This design was run with a modified .lib file in place of the original IHP SG13G2 PDK's. Gate delays, capacitances and power were changed (see the excerpt below), so these are not the results of the original IHP SG13G2. The PDK's .lef, .gds and wire RC files are unchanged.

--- config.mk ---
export PLATFORM = ihp-sg13g2
export DESIGN_NAME = byte_search_initiator
export DESIGN_NICKNAME = d
export VERILOG_FILES = /design/src/rtl/byte_search_initiator.sv
export SDC_FILE = /design/constraint.sdc
export NUM_CORES = 1
export LEC_CHECK = 0
export BUFFER_PORTS_ARGS = -buffer_cell sg13g2_buf_2
export CORE_ASPECT_RATIO = 1.25
export CORE_MARGIN = 20
export CORE_UTILIZATION = 56
export DETAILED_ROUTE_END_ITERATION = 6
export GPL_TIMING_DRIVEN = 0
export LIB_FILES = /design/modified/sg13g2_stdcell_typ_1p20V_25C.lib
export PLACE_DENSITY = 0.8
export SETUP_SLACK_MARGIN = 0.15
export SLEW_MARGIN = 20
export SYNTH_ARGS = -nofsm -noshare
export SYNTH_HDL_FRONTEND = slang
export SYNTH_SLANG_ARGS = --single-unit
--- constraint.sdc ---
create_clock -name clk -period 3.8 [get_ports clk]
set_input_delay 0.19 -clock clk [delete_from_list [all_inputs] [get_ports clk]]
set_output_delay 0.19 -clock clk [all_outputs]
set_load 0.01 [all_outputs]
--- src/rtl/byte_search_initiator.sv ---
// Binary-search initiator: steers a byte comparator to locate its hidden target,
// one comparison per accepted cmp_valid, reporting result, step count and error code.
module byte_search_initiator #(
  parameter int TIMEOUT = 15
) (
  input  logic       clk,
  input  logic       rst_n,
  input  logic       start,
  output logic [7:0] probe,
  output logic       probe_valid,
  input  logic       cmp_valid,
  input  logic       cmp_equal,
  input  logic       cmp_greater,
  input  logic       cmp_less,
  output logic       busy,
  output logic       done,
  output logic [7:0] found,
  output logic [3:0] steps,
  output logic [1:0] err_code
);

  typedef enum logic [1:0] {IDLE, PROBE, DONE} state_t;

  localparam logic [7:0] WAIT_LAST = 8'(TIMEOUT - 1);

  state_t     state, state_nx;
  logic [7:0] lo, hi, lo_nx, hi_nx;
  logic [7:0] wait_cnt, wait_nx;
  logic [7:0] found_nx;
  logic [3:0] steps_nx;
  logic [1:0] err_nx;
  logic [8:0] sum, lo_inc, hi_dec;
  logic [7:0] mid;
  logic [1:0] flag_cnt;

  // Midpoint and neighbours kept at 9 bits so the lo>hi exhaustion test cannot wrap.
  assign sum      = {1'b0, lo} + {1'b0, hi};
  assign mid      = sum[8:1];
  assign lo_inc   = {1'b0, mid} + 9'd1;
  assign hi_dec   = {1'b0, mid} - 9'd1;
  assign flag_cnt = {1'b0, cmp_equal} + {1'b0, cmp_greater} + {1'b0, cmp_less};

  assign probe       = (state == PROBE) ? mid : 8'd0;
  assign probe_valid = (state == PROBE);
  assign busy        = (state == PROBE);
  assign done        = (state == DONE);

  always_ff @(posedge clk or negedge rst_n) begin
    if (!rst_n) begin
      state    <= IDLE;
      lo       <= 8'd0;
      hi       <= 8'd255;
      wait_cnt <= 8'd0;
      found    <= 8'd0;
      steps    <= 4'd0;
      err_code <= 2'd0;
    end else begin
      state    <= state_nx;
      lo       <= lo_nx;
      hi       <= hi_nx;
      wait_cnt <= wait_nx;
      found    <= found_nx;
      steps    <= steps_nx;
      err_code <= err_nx;
    end
  end

  always_comb begin
    state_nx = state;
    lo_nx    = lo;
    hi_nx    = hi;
    wait_nx  = wait_cnt;
    found_nx = found;
    steps_nx = steps;
    err_nx   = err_code;
    case (state)
      IDLE: begin
        if (start) begin
          lo_nx    = 8'd0;
          hi_nx    = 8'd255;
          wait_nx  = 8'd0;
          found_nx = 8'd0;
          steps_nx = 4'd0;
          err_nx   = 2'd0;
          state_nx = PROBE;
        end
      end
      PROBE: begin
        if (cmp_valid) begin
          steps_nx = steps + 4'd1;
          wait_nx  = 8'd0;
          // Malformed flag sets outrank everything else.
          if (flag_cnt != 2'd1) begin
            err_nx   = 2'd1;
            state_nx = DONE;
          end else if (cmp_equal) begin
            found_nx = mid;
            err_nx   = 2'd0;
            state_nx = DONE;
          end else if (cmp_greater) begin
            if (mid == 8'd255 || lo_inc > {1'b0, hi}) begin
              err_nx   = 2'd3;
              state_nx = DONE;
            end else begin
              lo_nx = lo_inc[7:0];
            end
          end else begin
            if (mid == 8'd0 || {1'b0, lo} > hi_dec) begin
              err_nx   = 2'd3;
              state_nx = DONE;
            end else begin
              hi_nx = hi_dec[7:0];
            end
          end
        end else begin
          wait_nx = wait_cnt + 8'd1;
          if (wait_cnt == WAIT_LAST) begin
            err_nx   = 2'd2;
            state_nx = DONE;
          end
        end
      end
      DONE: begin
        state_nx = IDLE;
      end
      default: begin
        state_nx = IDLE;
      end
    endcase
  end

endmodule

--- ihp-sg13g2_excerpts/config.mk ---
# Excerpt of ihp-sg13g2/config.mk
# A value set with ?= is a default, which the design's own settings replace.
export DONT_USE_CELLS += \
sg13g2_lgcp_1 \
sg13g2_sighold \
sg13g2_slgcp_1 \
sg13g2_dfrbp_2
export MIN_ROUTING_LAYER    ?= Metal2
export MAX_ROUTING_LAYER    ?= Metal5
--- ihp-sg13g2_excerpts/tech.lef ---
# Excerpt of ihp-sg13g2/lef/sg13g2_tech.lef
LAYER Metal1
  TYPE ROUTING ;
  DIRECTION HORIZONTAL ;
  PITCH 0.42 ;
  WIDTH 0.16 ;
END Metal1
LAYER Metal2
  TYPE ROUTING ;
  DIRECTION VERTICAL ;
  PITCH 0.48 ;
  WIDTH 0.20 ;
END Metal2
LAYER Metal3
  TYPE ROUTING ;
  DIRECTION HORIZONTAL ;
  PITCH 0.42 ;
  WIDTH 0.20 ;
END Metal3
LAYER Metal4
  TYPE ROUTING ;
  DIRECTION VERTICAL ;
  PITCH 0.48 ;
  WIDTH 0.20 ;
END Metal4
LAYER Metal5
  TYPE ROUTING ;
  DIRECTION HORIZONTAL ;
  PITCH 0.42 ;
  WIDTH 0.20 ;
END Metal5
# Excerpt of ihp-sg13g2/lef/sg13g2_stdcell.lef
SITE CoreSite
  CLASS CORE ;
  SIZE 0.48 BY 3.78 ;
END CoreSite
--- ihp-sg13g2_excerpts/setRC.tcl ---
# Excerpt of ihp-sg13g2/setRC.tcl
# Resistance in kohm and capacitance in pF, per um of wire. Final timing uses extracted values instead.
set_layer_rc -layer Metal2 -resistance 2.53519E-03 -capacitance 1.69121E-04
set_layer_rc -layer Metal3 -resistance 1.54329E-03 -capacitance 1.82832E-04
set_layer_rc -layer Metal4 -resistance 6.31424E-04 -capacitance 1.66454E-04
set_layer_rc -layer Metal5 -resistance 6.84051E-04 -capacitance 8.57431E-05
set_wire_rc -signal -resistance 2.07259E-03 -capacitance 1.73072E-04
set_wire_rc -clock -resistance 2.48603E-03 -capacitance 1.44812E-04
--- ihp-sg13g2_excerpts/modified/cells.lib ---
/* Modified .lib (not the original IHP SG13G2 values) */
/* An excerpt, not the whole library; the values are the modified ones that the flow read. It holds,
   for a selection of cell families, the type with the most total area after synthesis. It also
   covers part of the worst setup path after synthesis. Some of that path's arcs have their delay
   table, with only the index points near the path's slews and loads. Of an arc's conditions, only
   those that set its delay on the path are kept. Further tables are examples, with their first few
   index points only. Everything else is left out. */
/* /design/modified/sg13g2_stdcell_typ_1p20V_25C.lib (modified) */
library (sg13g2_stdcell_typ_1p20V_25C) {
  delay_model : table_lookup;
  capacitive_load_unit (1,pf);
  leakage_power_unit : "1pW";
  time_unit : "1ns";
  voltage_unit : "1V";
  nom_voltage : 1.2;
  power_lut_template (POWER_7x7ds1) {
    variable_1 : input_transition_time;
    variable_2 : total_output_net_capacitance;
  }
  lu_table_template (TIMING_DELAY_7x7ds1) {
    variable_1 : input_net_transition;
    variable_2 : total_output_net_capacitance;
  }
  power_lut_template (passive_POWER_7x1ds1) {
    variable_1 : input_transition_time;
  }
  cell (sg13g2_a21o_1) {
    area : 12.7008;
    cell_leakage_power : 261.188;
    pin (X) {
      direction : "output";
      function : "((A1*A2)+B1)";
      max_capacitance : 0.3;
      timing () {
        related_pin : "A2";
        timing_sense : positive_unate;
        timing_type : combinational;
        when : "!B1";
        cell_rise (TIMING_DELAY_7x7ds1) {
          index_1 ("0.0186, 0.0966, 0.174");
          index_2 ("0.001, 0.0234");
          values ( \
            "0.0889254, 0.163042", \
            "0.123807, 0.198368", \
            "0.14928, 0.224991" \
          );
        }
      }
    }
    pin (A1) {
      direction : "input";
      capacitance : 0.00190231;
    }
    pin (A2) {
      direction : "input";
      capacitance : 0.00196514;
    }
    pin (B1) {
      direction : "input";
      capacitance : 0.00184214;
    }
  }
  cell (sg13g2_and2_1) {
    area : 9.072;
    cell_leakage_power : 161.004;
    pin (X) {
      direction : "output";
      function : "(A*B)";
      max_capacitance : 0.3;
      timing () {
        related_pin : "A";
        timing_sense : positive_unate;
        timing_type : combinational;
        cell_rise (TIMING_DELAY_7x7ds1) {
          index_1 ("0.0186, 0.0966");
          index_2 ("0.001, 0.0234");
          values ( \
            "0.0689494, 0.140485", \
            "0.102427, 0.174975" \
          );
        }
      }
    }
    pin (A) {
      direction : "input";
      capacitance : 0.00195777;
    }
    pin (B) {
      direction : "input";
      capacitance : 0.00195281;
    }
  }
  cell (sg13g2_buf_1) {
    area : 7.2576;
    cell_leakage_power : 125.761;
    pin (X) {
      direction : "output";
      function : "A";
      max_capacitance : 0.3;
    }
    pin (A) {
      direction : "input";
      capacitance : 0.00183335;
    }
  }
  cell (sg13g2_buf_2) {
    area : 9.072;
    pin (X) {
      direction : "output";
      function : "A";
      max_capacitance : 0.6;
      timing () {
        related_pin : "A";
        timing_sense : positive_unate;
        timing_type : combinational;
        cell_fall (TIMING_DELAY_7x7ds1) {
          index_1 ("0.0186, 0.0966");
          index_2 ("0.001, 0.0468");
          values ( \
            "0.109275, 0.219397", \
            "0.174218, 0.286667" \
          );
        }
      }
    }
    pin (A) {
      direction : "input";
      capacitance : 0.0021216;
    }
  }
  cell (sg13g2_dfrbpq_1) {
    area : 48.9888;
    cell_leakage_power : 1133.35;
    pin (Q) {
      direction : "output";
      function : "IQ";
      max_capacitance : 0.3;
      timing () {
        related_pin : "CLK";
        timing_sense : non_unate;
        timing_type : rising_edge;
        cell_rise (TIMING_DELAY_7x7ds1) {
          index_1 ("0.0186, 0.0966");
          index_2 ("0.001, 0.0234, 0.039");
          values ( \
            "0.225089, 0.319041, 0.381416", \
            "0.279192, 0.373971, 0.436513" \
          );
        }
      }
    }
    pin (CLK) {
      direction : "input";
      capacitance : 0.0026312;
      internal_power () {
        rise_power (passive_POWER_7x1ds1) {
          index_1 ("0.0186, 0.0966, 0.174");
          values ( \
            "0.0106049, 0.0102341, 0.0102594" \
          );
        }
      }
    }
    pin (D) {
      direction : "input";
      capacitance : 0.00134864;
    }
    pin (RESET_B) {
      direction : "input";
      capacitance : 0.00483233;
    }
    ff (IQ,IQN) {
      clear : "RESET_B'";
      clocked_on : "CLK";
      next_state : "D";
    }
  }
  cell (sg13g2_inv_1) {
    area : 5.4432;
    cell_leakage_power : 71.1936;
    pin (Y) {
      direction : "output";
      function : "!(A)";
      max_capacitance : 0.3;
      timing () {
        related_pin : "A";
        timing_sense : negative_unate;
        timing_type : combinational;
        cell_rise (TIMING_DELAY_7x7ds1) {
          index_1 ("0.0186, 0.0966, 0.174");
          index_2 ("0.001, 0.0234, 0.039");
          values ( \
            "0.0234438, 0.0967825, 0.146076", \
            "0.0454101, 0.145212, 0.19647", \
            "0.0563836, 0.183574, 0.24081" \
          );
        }
      }
    }
    pin (A) {
      direction : "input";
      capacitance : 0.00272408;
    }
  }
  cell (sg13g2_mux2_1) {
    area : 18.144;
    cell_leakage_power : 359.655;
    pin (X) {
      direction : "output";
      function : "(!S*A0)+(S*A1)";
      max_capacitance : 0.3;
      timing () {
        related_pin : "S";
        timing_sense : negative_unate;
        timing_type : combinational;
        when : "(A0 * !A1)";
        cell_rise (TIMING_DELAY_7x7ds1) {
          index_1 ("0.0186, 0.0966, 0.174, 0.3294, 0.6408");
          index_2 ("0.001, 0.0234");
          values ( \
            "0.183744, 0.293838", \
            "0.236692, 0.346952", \
            "0.269621, 0.37984", \
            "0.316359, 0.42668", \
            "0.380989, 0.491688" \
          );
        }
      }
      internal_power () {
        related_pin : "S";
        rise_power (POWER_7x7ds1) {
          index_1 ("0.0186, 0.0966, 0.174");
          index_2 ("0.001, 0.0234");
          values ( \
            "0.0114367, 0.0119163", \
            "0.0113216, 0.0117769", \
            "0.0112823, 0.0116484" \
          );
        }
      }
    }
    pin (A0) {
      direction : "input";
      capacitance : 0.00205761;
    }
    pin (A1) {
      direction : "input";
      capacitance : 0.00213461;
    }
    pin (S) {
      direction : "input";
      capacitance : 0.00373723;
    }
  }
  cell (sg13g2_nand3_1) {
    area : 9.072;
    cell_leakage_power : 124.674;
    pin (Y) {
      direction : "output";
      function : "!(A*B*C)";
      max_capacitance : 0.3;
    }
    pin (A) {
      direction : "input";
      capacitance : 0.00259179;
    }
    pin (B) {
      direction : "input";
      capacitance : 0.00270854;
    }
    pin (C) {
      direction : "input";
      capacitance : 0.00268125;
    }
  }
  cell (sg13g2_nand4_1) {
    area : 10.8864;
    pin (Y) {
      direction : "output";
      function : "!(A*B*C*D)";
      max_capacitance : 0.3;
      timing () {
        related_pin : "C";
        timing_sense : negative_unate;
        timing_type : combinational;
        cell_fall (TIMING_DELAY_7x7ds1) {
          index_1 ("0.0186, 0.0966");
          index_2 ("0.001, 0.0234, 0.039");
          values ( \
            "0.142541, 0.462805, 0.683318", \
            "0.188712, 0.516784, 0.738047" \
          );
        }
      }
    }
    pin (A) {
      direction : "input";
      capacitance : 0.00258393;
    }
    pin (B) {
      direction : "input";
      capacitance : 0.00270931;
    }
    pin (C) {
      direction : "input";
      capacitance : 0.00272616;
    }
    pin (D) {
      direction : "input";
      capacitance : 0.00269941;
    }
  }
  cell (sg13g2_nor2_1) {
    area : 7.2576;
    cell_leakage_power : 94.5328;
    pin (Y) {
      direction : "output";
      function : "!(A+B)";
      max_capacitance : 0.3;
    }
    pin (A) {
      direction : "input";
      capacitance : 0.00258458;
    }
    pin (B) {
      direction : "input";
      capacitance : 0.0024812;
    }
  }
  cell (sg13g2_nor2b_2) {
    area : 12.7008;
    pin (Y) {
      direction : "output";
      function : "!(A+!B_N)";
      max_capacitance : 0.6;
      timing () {
        related_pin : "B_N";
        timing_sense : positive_unate;
        timing_type : combinational;
        cell_rise (TIMING_DELAY_7x7ds1) {
          index_1 ("0.0186, 0.0966");
          index_2 ("0.001, 0.0468, 0.078");
          values ( \
            "0.121764, 0.331672, 0.470859", \
            "0.180705, 0.390797, 0.530425" \
          );
        }
      }
    }
    pin (A) {
      direction : "input";
      capacitance : 0.0048209;
    }
    pin (B_N) {
      direction : "input";
      capacitance : 0.0022784;
    }
  }
  cell (sg13g2_o21ai_1) {
    area : 9.072;
    cell_leakage_power : 183.628;
    pin (Y) {
      direction : "output";
      function : "!((A1+A2)*B1)";
      max_capacitance : 0.3;
      timing () {
        related_pin : "B1";
        timing_sense : negative_unate;
        timing_type : combinational;
        when : "(!A1 * A2)";
        cell_rise (TIMING_DELAY_7x7ds1) {
          index_1 ("0.0186, 0.0966");
          index_2 ("0.001, 0.0234, 0.039");
          values ( \
            "0.0408896, 0.162026, 0.243596", \
            "0.0779875, 0.229719, 0.313062" \
          );
        }
      }
      internal_power () {
        related_pin : "B1";
        rise_power (POWER_7x7ds1) {
          index_1 ("0.0186, 0.0966");
          index_2 ("0.001, 0.0234");
          values ( \
            "0.00198506, 0.00258703", \
            "0.00180529, 0.00231037" \
          );
        }
      }
    }
    pin (A1) {
      direction : "input";
      capacitance : 0.00296696;
    }
    pin (A2) {
      direction : "input";
      capacitance : 0.00293973;
    }
    pin (B1) {
      direction : "input";
      capacitance : 0.00282447;
    }
  }
  cell (sg13g2_or2_1) {
    area : 9.072;
    pin (X) {
      direction : "output";
      function : "(A+B)";
      max_capacitance : 0.3;
      timing () {
        related_pin : "B";
        timing_sense : positive_unate;
        timing_type : combinational;
        cell_fall (TIMING_DELAY_7x7ds1) {
          index_1 ("0.0186, 0.0966");
          index_2 ("0.001, 0.0234");
          values ( \
            "0.123003, 0.215637", \
            "0.168707, 0.262578" \
          );
        }
      }
    }
    pin (A) {
      direction : "input";
      capacitance : 0.001975;
    }
    pin (B) {
      direction : "input";
      capacitance : 0.0018377;
    }
  }
  cell (sg13g2_or3_1) {
    area : 12.7008;
    cell_leakage_power : 267.011;
    pin (X) {
      direction : "output";
      function : "(A+B+C)";
      max_capacitance : 0.3;
    }
    pin (A) {
      direction : "input";
      capacitance : 0.00207538;
    }
    pin (B) {
      direction : "input";
      capacitance : 0.0020221;
    }
    pin (C) {
      direction : "input";
      capacitance : 0.00192246;
    }
  }
  cell (sg13g2_xnor2_1) {
    area : 14.5152;
    cell_leakage_power : 229.825;
    pin (Y) {
      direction : "output";
      function : "!(A^B)";
      max_capacitance : 0.3;
      timing () {
        related_pin : "A";
        timing_sense : non_unate;
        timing_type : combinational;
        cell_rise (TIMING_DELAY_7x7ds1) {
          index_1 ("0.0186, 0.0966");
          index_2 ("0.001, 0.0234, 0.039");
          values ( \
            "0.0723468, 0.247932, 0.367542", \
            "0.108977, 0.290715, 0.410809" \
          );
        }
      }
    }
    pin (A) {
      direction : "input";
      capacitance : 0.00556557;
    }
    pin (B) {
      direction : "input";
      capacitance : 0.00503743;
    }
  }
}
# results with the modified .lib
---- Word-level counts from Yosys, hierarchy flattened ----
Index checks and enable logic that the tools add are counted.
word-level totals
  bits in registers ....................... 40
  input port bits ......................... 7
  output and inout port bits .............. 25
  word-level logic and storage cells ...... 86
cells by class
  $add $sub $neg .......................... 7
  $lt $le $gt $ge ......................... 2
  equal/unequal tests ..................... 17
  mux-type cells .......................... 41
  reduce and logical (&&, ||, !) cells .... 12
operator list
  kind                                                                     number
  8-bit two-way mux                                                        17
  8-bit one-hot mux with 2 select lines                                    4
  2-bit two-way mux                                                        15
  2-bit inequality test, second input constant                             9
  7-bit AND reduction                                                      2
  6-bit by 4-bit inequality test with 1-bit output, second input constant  2
  5-bit AND reduction                                                      2
  8-bit by 1-bit adder with 9-bit output, second input constant            1
  8-bit by 8-bit adder with 9-bit output                                   1
  8-bit by 9-bit greater-than comparator with 1-bit output                 1
  9-bit by 8-bit greater-than comparator with 1-bit output                 1
  8-bit by 1-bit subtractor with 9-bit output, second input constant       1
  8-bit by 1-bit adder with 8-bit output, second input constant            1
  8-bit by 4-bit == test with 1-bit output, second input constant          1
  8-bit == test, second input constant                                     1
  8-bit zero test                                                          1
  4-bit two-way mux                                                        2
  2-bit one-hot mux with 2 select lines                                    2
  4-bit one-hot mux with 2 select lines                                    1
  4-bit by 1-bit adder with 4-bit output, second input constant            1
  4-bit AND reduction                                                      1
  3-bit by 2-bit inequality test with 1-bit output, second input constant  1
  3-bit AND reduction                                                      1
  1-bit by 1-bit adder with 2-bit output                                   1
  8 further kinds                                                          9

---- Longest topological paths before layout ----
  depth after elaboration ................. 10
  gate-level depth with buffers ........... 20
  mapped depth without buffers ............ 12

---- Worst setup path after synthesis ----
Ideal clock, no wire load.
  path kind ............................... flip-flop to flip-flop
  start ................................... reg lo[1]
  end ..................................... reg err_code[0]
  library setup time ...................... 0.178 ns
  data arrival time ....................... 3.488 ns
  required time ........................... 3.622 ns
  slack ................................... 0.134 ns
  cell stages (with the launch flop) ...... 19
  path buffers ............................ 7
  clock period less this slack ............ 3.666 ns
  cell sequence ........................... dfrbpq_1 -> buf_8 -> nor2b_2 -> buf_8 -> a221oi_1 -> buf_4 -> buf_8 -> or2_1 -> buf_2 -> mux2_1 -> a22oi_1 -> buf_4 -> nor4_2 -> mux2_1 -> o21ai_1 -> a21o_1 -> buf_2 -> nand4_1 -> mux2_1
between the ends
  word-level cells in the longest chain between the ends .. 6
RTL lines
  element                                                                                                                               RTL line  text
  from (decl)                                                                                                                           27        logic [7:0] lo, hi, lo_nx, hi_nx;
  from (signal assigned)                                                                                                                59        lo <= lo_nx;
  8-bit by 8-bit adder with 9-bit output                                                                                                37        assign sum = {1'b0, lo} + {1'b0, hi};
  8-bit by 1-bit adder with 9-bit output or 8-bit by 1-bit subtractor with 9-bit output (tied branches)                                 39, 40
  9-bit by 8-bit greater-than comparator with 1-bit output or 8-bit by 9-bit greater-than comparator with 1-bit output (tied branches)  101, 108
  1-bit logical OR (on tied branches)                                                                                                   101, 108
  6-bit by 4-bit inequality test with 1-bit output (no source line)                                                                     n/a
  5-bit AND reduction (no source line) *                                                                                                n/a
  to (signal assigned)                                                                                                                  64        err_code <= err_nx;
  to (decl)                                                                                                                             19        output logic [1:0] err_code
Every way passes the cells marked *; elsewhere a longest branch is shown, timed or not.
A chain may end at the register's enable or synchronous reset.

---- Worst setup path after layout ----
Ends and elaborated chain as after synthesis.

---- The excerpt's cells in the synthesized netlist ----
instances and area
  cell              number  area (um2)
  dfrbpq_1          40      1959.6
  mux2_1            23      417.3
  o21ai_1           46      417.3
  nor2_1            54      391.9
  a21o_1            28      355.6
  xnor2_1           21      304.8
  nand3_1           28      254.0
  buf_1             31      225.0
  buf_2             20      181.4
  nand4_1           13      141.5
  or3_1             11      139.7
  inv_1             20      108.9
  and2_1            6       54.4
  or2_1             6       54.4
  nor2b_2           1       12.7
  other types (20)  182     1995.5
  all cells         530     7014.1

---- Slew, load and delay along the worst setup path after synthesis ----
Ideal clock, no wire load.
start of the path
  path kind ............................... flip-flop to flip-flop
  launch clock arrival .................... 0.0000 ns
arcs
  cell      pins      edge in and out  input slew (ns)  fanout  load (pF)  arc delay (ns)
  dfrbpq_1  CLK -> Q  rise -> rise     0.0000           1       0.0070     0.2375
  buf_8     A -> X    rise -> rise     0.0582           8       0.0227     0.1497
  nor2b_2   B_N -> Y  rise -> rise     0.0477           1       0.0070     0.1715
  buf_8     A -> X    rise -> rise     0.0900           9       0.0218     0.1767
  a221oi_1  C1 -> Y   rise -> fall     0.0495           1       0.0029     0.0421
  buf_4     A -> X    fall -> fall     0.0803           4       0.0156     0.1830
  buf_8     A -> X    fall -> fall     0.0519           10      0.0232     0.1553
  or2_1     B -> X    fall -> fall     0.0454           1       0.0021     0.1432
  buf_2     A -> X    fall -> fall     0.0374           8       0.0198     0.1703
  mux2_1    S -> X    fall -> rise     0.0776           1       0.0022     0.2295
  a22oi_1   A1 -> Y   rise -> fall     0.0505           1       0.0029     0.0690
  buf_4     A -> X    fall -> fall     0.0710           4       0.0147     0.1740
  nor4_2    D -> Y    fall -> rise     0.0503           6       0.0215     0.3049
  mux2_1    S -> X    rise -> fall     0.3762           1       0.0028     0.3746
  o21ai_1   B1 -> Y   fall -> rise     0.0594           2       0.0041     0.0794
  a21o_1    A2 -> X   rise -> rise     0.1355           1       0.0022     0.1405
  buf_2     A -> X    rise -> rise     0.0301           4       0.0114     0.1390
  nand4_1   C -> Y    rise -> fall     0.0639           2       0.0074     0.2622
  mux2_1    S -> X    fall -> rise     0.2210           1       0.0013     0.2854
end of the path
  data arrival time ....................... 3.4879 ns
  required time ........................... 3.6215 ns
  slack ................................... 0.1336 ns

# results with the modified .lib
==> flow_summary.yaml <==
timing:
  setup-violations-final: 20
  skew_ns: 0.0209
  fin_ws_ns: -0.670
  worst_pin_slew_ns: 0.492
  min_period_ns: 4.47
  relSlewSlack_pct: 80.4
  fin_crit_sh_pct: 118
  final_max_slew_viol_count: 0
  max_freq_mhz: 224
  drv_fanout: 0
  finalHoldViolations: 0
  rsz0062_at_grt: "yes"
  timing.hold.ws_ns: 0.204
critical_path:
  r2r_end: "err_code[0]"
  path_delay_family: "simple AND/OR/NAND/NOR gates"
  critPathCaptureType: "flip-flop"
  path_cells: "buf_8 > nor2b_2 > buf_8 > buf_16 > a221oi_1 > buf_8 > buf_8 > or3_1 > nand3_1 > buf_8 > and3_1 > buf_8 > buf_1 > nor4_1 > a221oi_1 > nand4_1 > nor4_2 > a221oi_1 > buf_2 > nand4_1 > mux2_1"
  cp.required_ns: 4.05
  critical_path.slowest_cell: "nor4_1"
  reg2reg_from: "lo[1]"
  cpMostUsedCell: "buf_8"
  worstPathArrival_ns: 4.72
  cp_slowest_stage_delay_ns: 0.41
  cp_max_fo: 5
  worst-path-stages: 21
  r2r_slack_ns: -0.67
  worstSetupPathType: "flip-flop to flip-flop"
  start_kind: "flip-flop"
  r2r_cells: 21
  crit_buf_inv: 9
synthesis:
  mappedNetlistNets: 537
  synthesis.area_um2: 7010
  synth_top_area_share_pct: 27.9
  synthFlopType: "dfrbpq_1"
  ys_ff_latch: 40
  syn_area_per_cell_um2: 13.2
  synth_cells: 530
  netlist_top_cells_count: "54 x nor2_1, 46 x o21ai_1, 40 x dfrbpq_1, 31 x buf_1, 29 x a21oi_1"
  yosysWarnings: 1
  synth_area_leaders: "dfrbpq_1 28%, mux2_1 5.9%, o21ai_1 5.9%"
  ys_seq_area_share_pct: 27.9
  ys_types: 35
  synth.largest_area_cell: "dfrbpq_1"
  yosysMostFrequentCell: "nor2_1"
power:
  peakVddDrop_mv: 7.45
  power_density_nw_per_um2: 371
  cellLeakagePower_nw: 351
  total_power_mw: 3.21
drt:
  drt_first_pass_iters: 4
  viasPerCell: 6.87
  via_count: 4522
  finalWirelength_um: 17200
  ant_nets: 0
  drt_iter0_markers: 513
  routedWlPerCell_um: 26.2
  drc: 0
clocking:
  clockBufferDepth: 2
  cts.sinks: 40
  cts_inserted_buffers: 9
  cts_root_buf: "buf_4"
  htree_levels: 3
  cts.clk_slew.worst_paths_ns: 0.08
  insertion_delay_ns: 0.44
  cts_tree: "done"
floorplanning:
  die-area_um2: 23100
  start_util_pct: 58.1
  core_area_um2: 12100
  die_h_um: 165
  rows: 32
  tap-cell-count: 0
  num_io_pins: 32
  dieWidth_um: 140
grt:
  grt_start_max_net_pins: 9
  grt_pass1_wl_um: 26200
  antenna_found_initial: 0
  grt_pass1_vias: 4080
  track_usage_pct: 10.0
  overflow: 0
finish:
  drive_above_1_share_pct: 18.1
  diodes: 0
  regArea_um2: 1960
  nNetsFinal: 667
  syn_to_final_growth_pct: 23.3
  num-fill-cells: 569
  multiInputGateArea_um2: 4440
min_path:
  hold_end: "err_code[0]"
  hold_depth: 3
  hp-class: "input port to flip-flop"
  hp-start: "cmp_equal"
place:
  hpwlAfterDp_um: 12200
  portBuffers: 30
  routabilityCongestion: 0.525
outcome:
  failed_checks: "negative setup slack"
  status: "finished with violations"
run:
  cap_violations: 0
-- final cells by class --
class	instances	share of cell area, %
clock buffer	9	1.51
timing repair buffer	120	14.1
multi-input combinational	407	51.4
inverter	20	1.26
sequential	40	22.7
buffer	62	9.09
-- power by group --
part           internal (mW)  total [mW]  switching, mW
sequential             0.692       0.720         0.0277
clock                 0.0888       0.184         0.0952
combinational           1.17        2.30           1.13
-- cell usage in the layout, fill, tap and decap left out, types with 16 or more instances in the layout --
cell type,Yosys,routed
buf_4,8,16
a21oi_1,29,28
xnor2_1,21,21
nand3_1,28,28
inv_1,20,20
nand2_1,26,24
buf_1,31,98
buf_2,20,49
nor3_1,26,20
o21ai_1,46,46
dfrbpq_1,40,39
a21o_1,28,28
mux2_1,23,23
nor2_1,54,50
buf_8,4,24
-- logic make-up (layout without fill, tap and decap cells) --
group	after synthesis	count (layout)	synth area share, %
buffers and inverters	83	211	10.3
flip-flops	40	40	27.9
AND/OR/NAND/NOR	225	225	29.9
multiplexers	23	23	5.95
XOR/XNOR	34	34	7.04
AO/OA/AOI/OAI	125	125	18.8
-- sequential cells by signal, summed over array words and instances, names as in the netlist --
| register | flops |
|---|---|
| wait_cnt | 8 |
| state | 2 |
| found | 8 |
| steps | 4 |
| hi | 8 |
| err_code | 2 |
| lo | 8 |
-- timing repair --
| item | CTS | global route |
|---|---|---|
| resized for setup | 54 | 25 |
| hold buffers | 0 | 0 |
| pin swaps | 29 | 21 |
| setup endpoints to repair | 25 | 22 |
| setup buffers | 40 | 18 |
-- per-stage QoR --
step	instances	setup slack [ns]	util [%]	area [um2]	TNS (ns)
after global routing	658	-0.919	71.6	8650	-15.91
after detailed placement	594	-1.50	62.4	7530	-22.27
after CTS	641	-0.530	69.0	8340	-8.36
final	658	-0.670	71.6	8650	-10.44
after floorplan	530	0.134	-	7010	0
after global placement	560	-0.396	60.3	7290	-3.39
-- worst max path at each step --
stage / to / start / slack (ns)
after detailed placement: lo[7] / lo[1] / -1.50
after global placement: err_code[0] / hi[2] / -0.40
after floorplan: err_code[0] / lo[1] / 0.13
final: err_code[0] / lo[1] / -0.67
after global routing: err_code[0] / lo[1] / -0.92
after CTS: err_code[0] / lo[1] / -0.53
-- routing by layer --
layer | GRT usage [%] | vias to the layer above | routed length (um)
Metal2 | 28.2 | 2080 | 8660
Metal3 | 13.1 | 295 | 6680
Metal5 | 0 | - | 8
Metal4 | 0.976 | 4 | 1890
Metal1 | - | 2143 | -
-- tightest hold or removal path: cells and delay by family --
| family | cells | cell delay (ns) |
|---|---|---|
| AOI/OAI and AO/OA | 1 | 0.07 |
| buffers and inverters | 1 | 0.12 |
| muxes | 1 | 0.19 |
No activity file was read; power rests on OpenSTA's default activity.
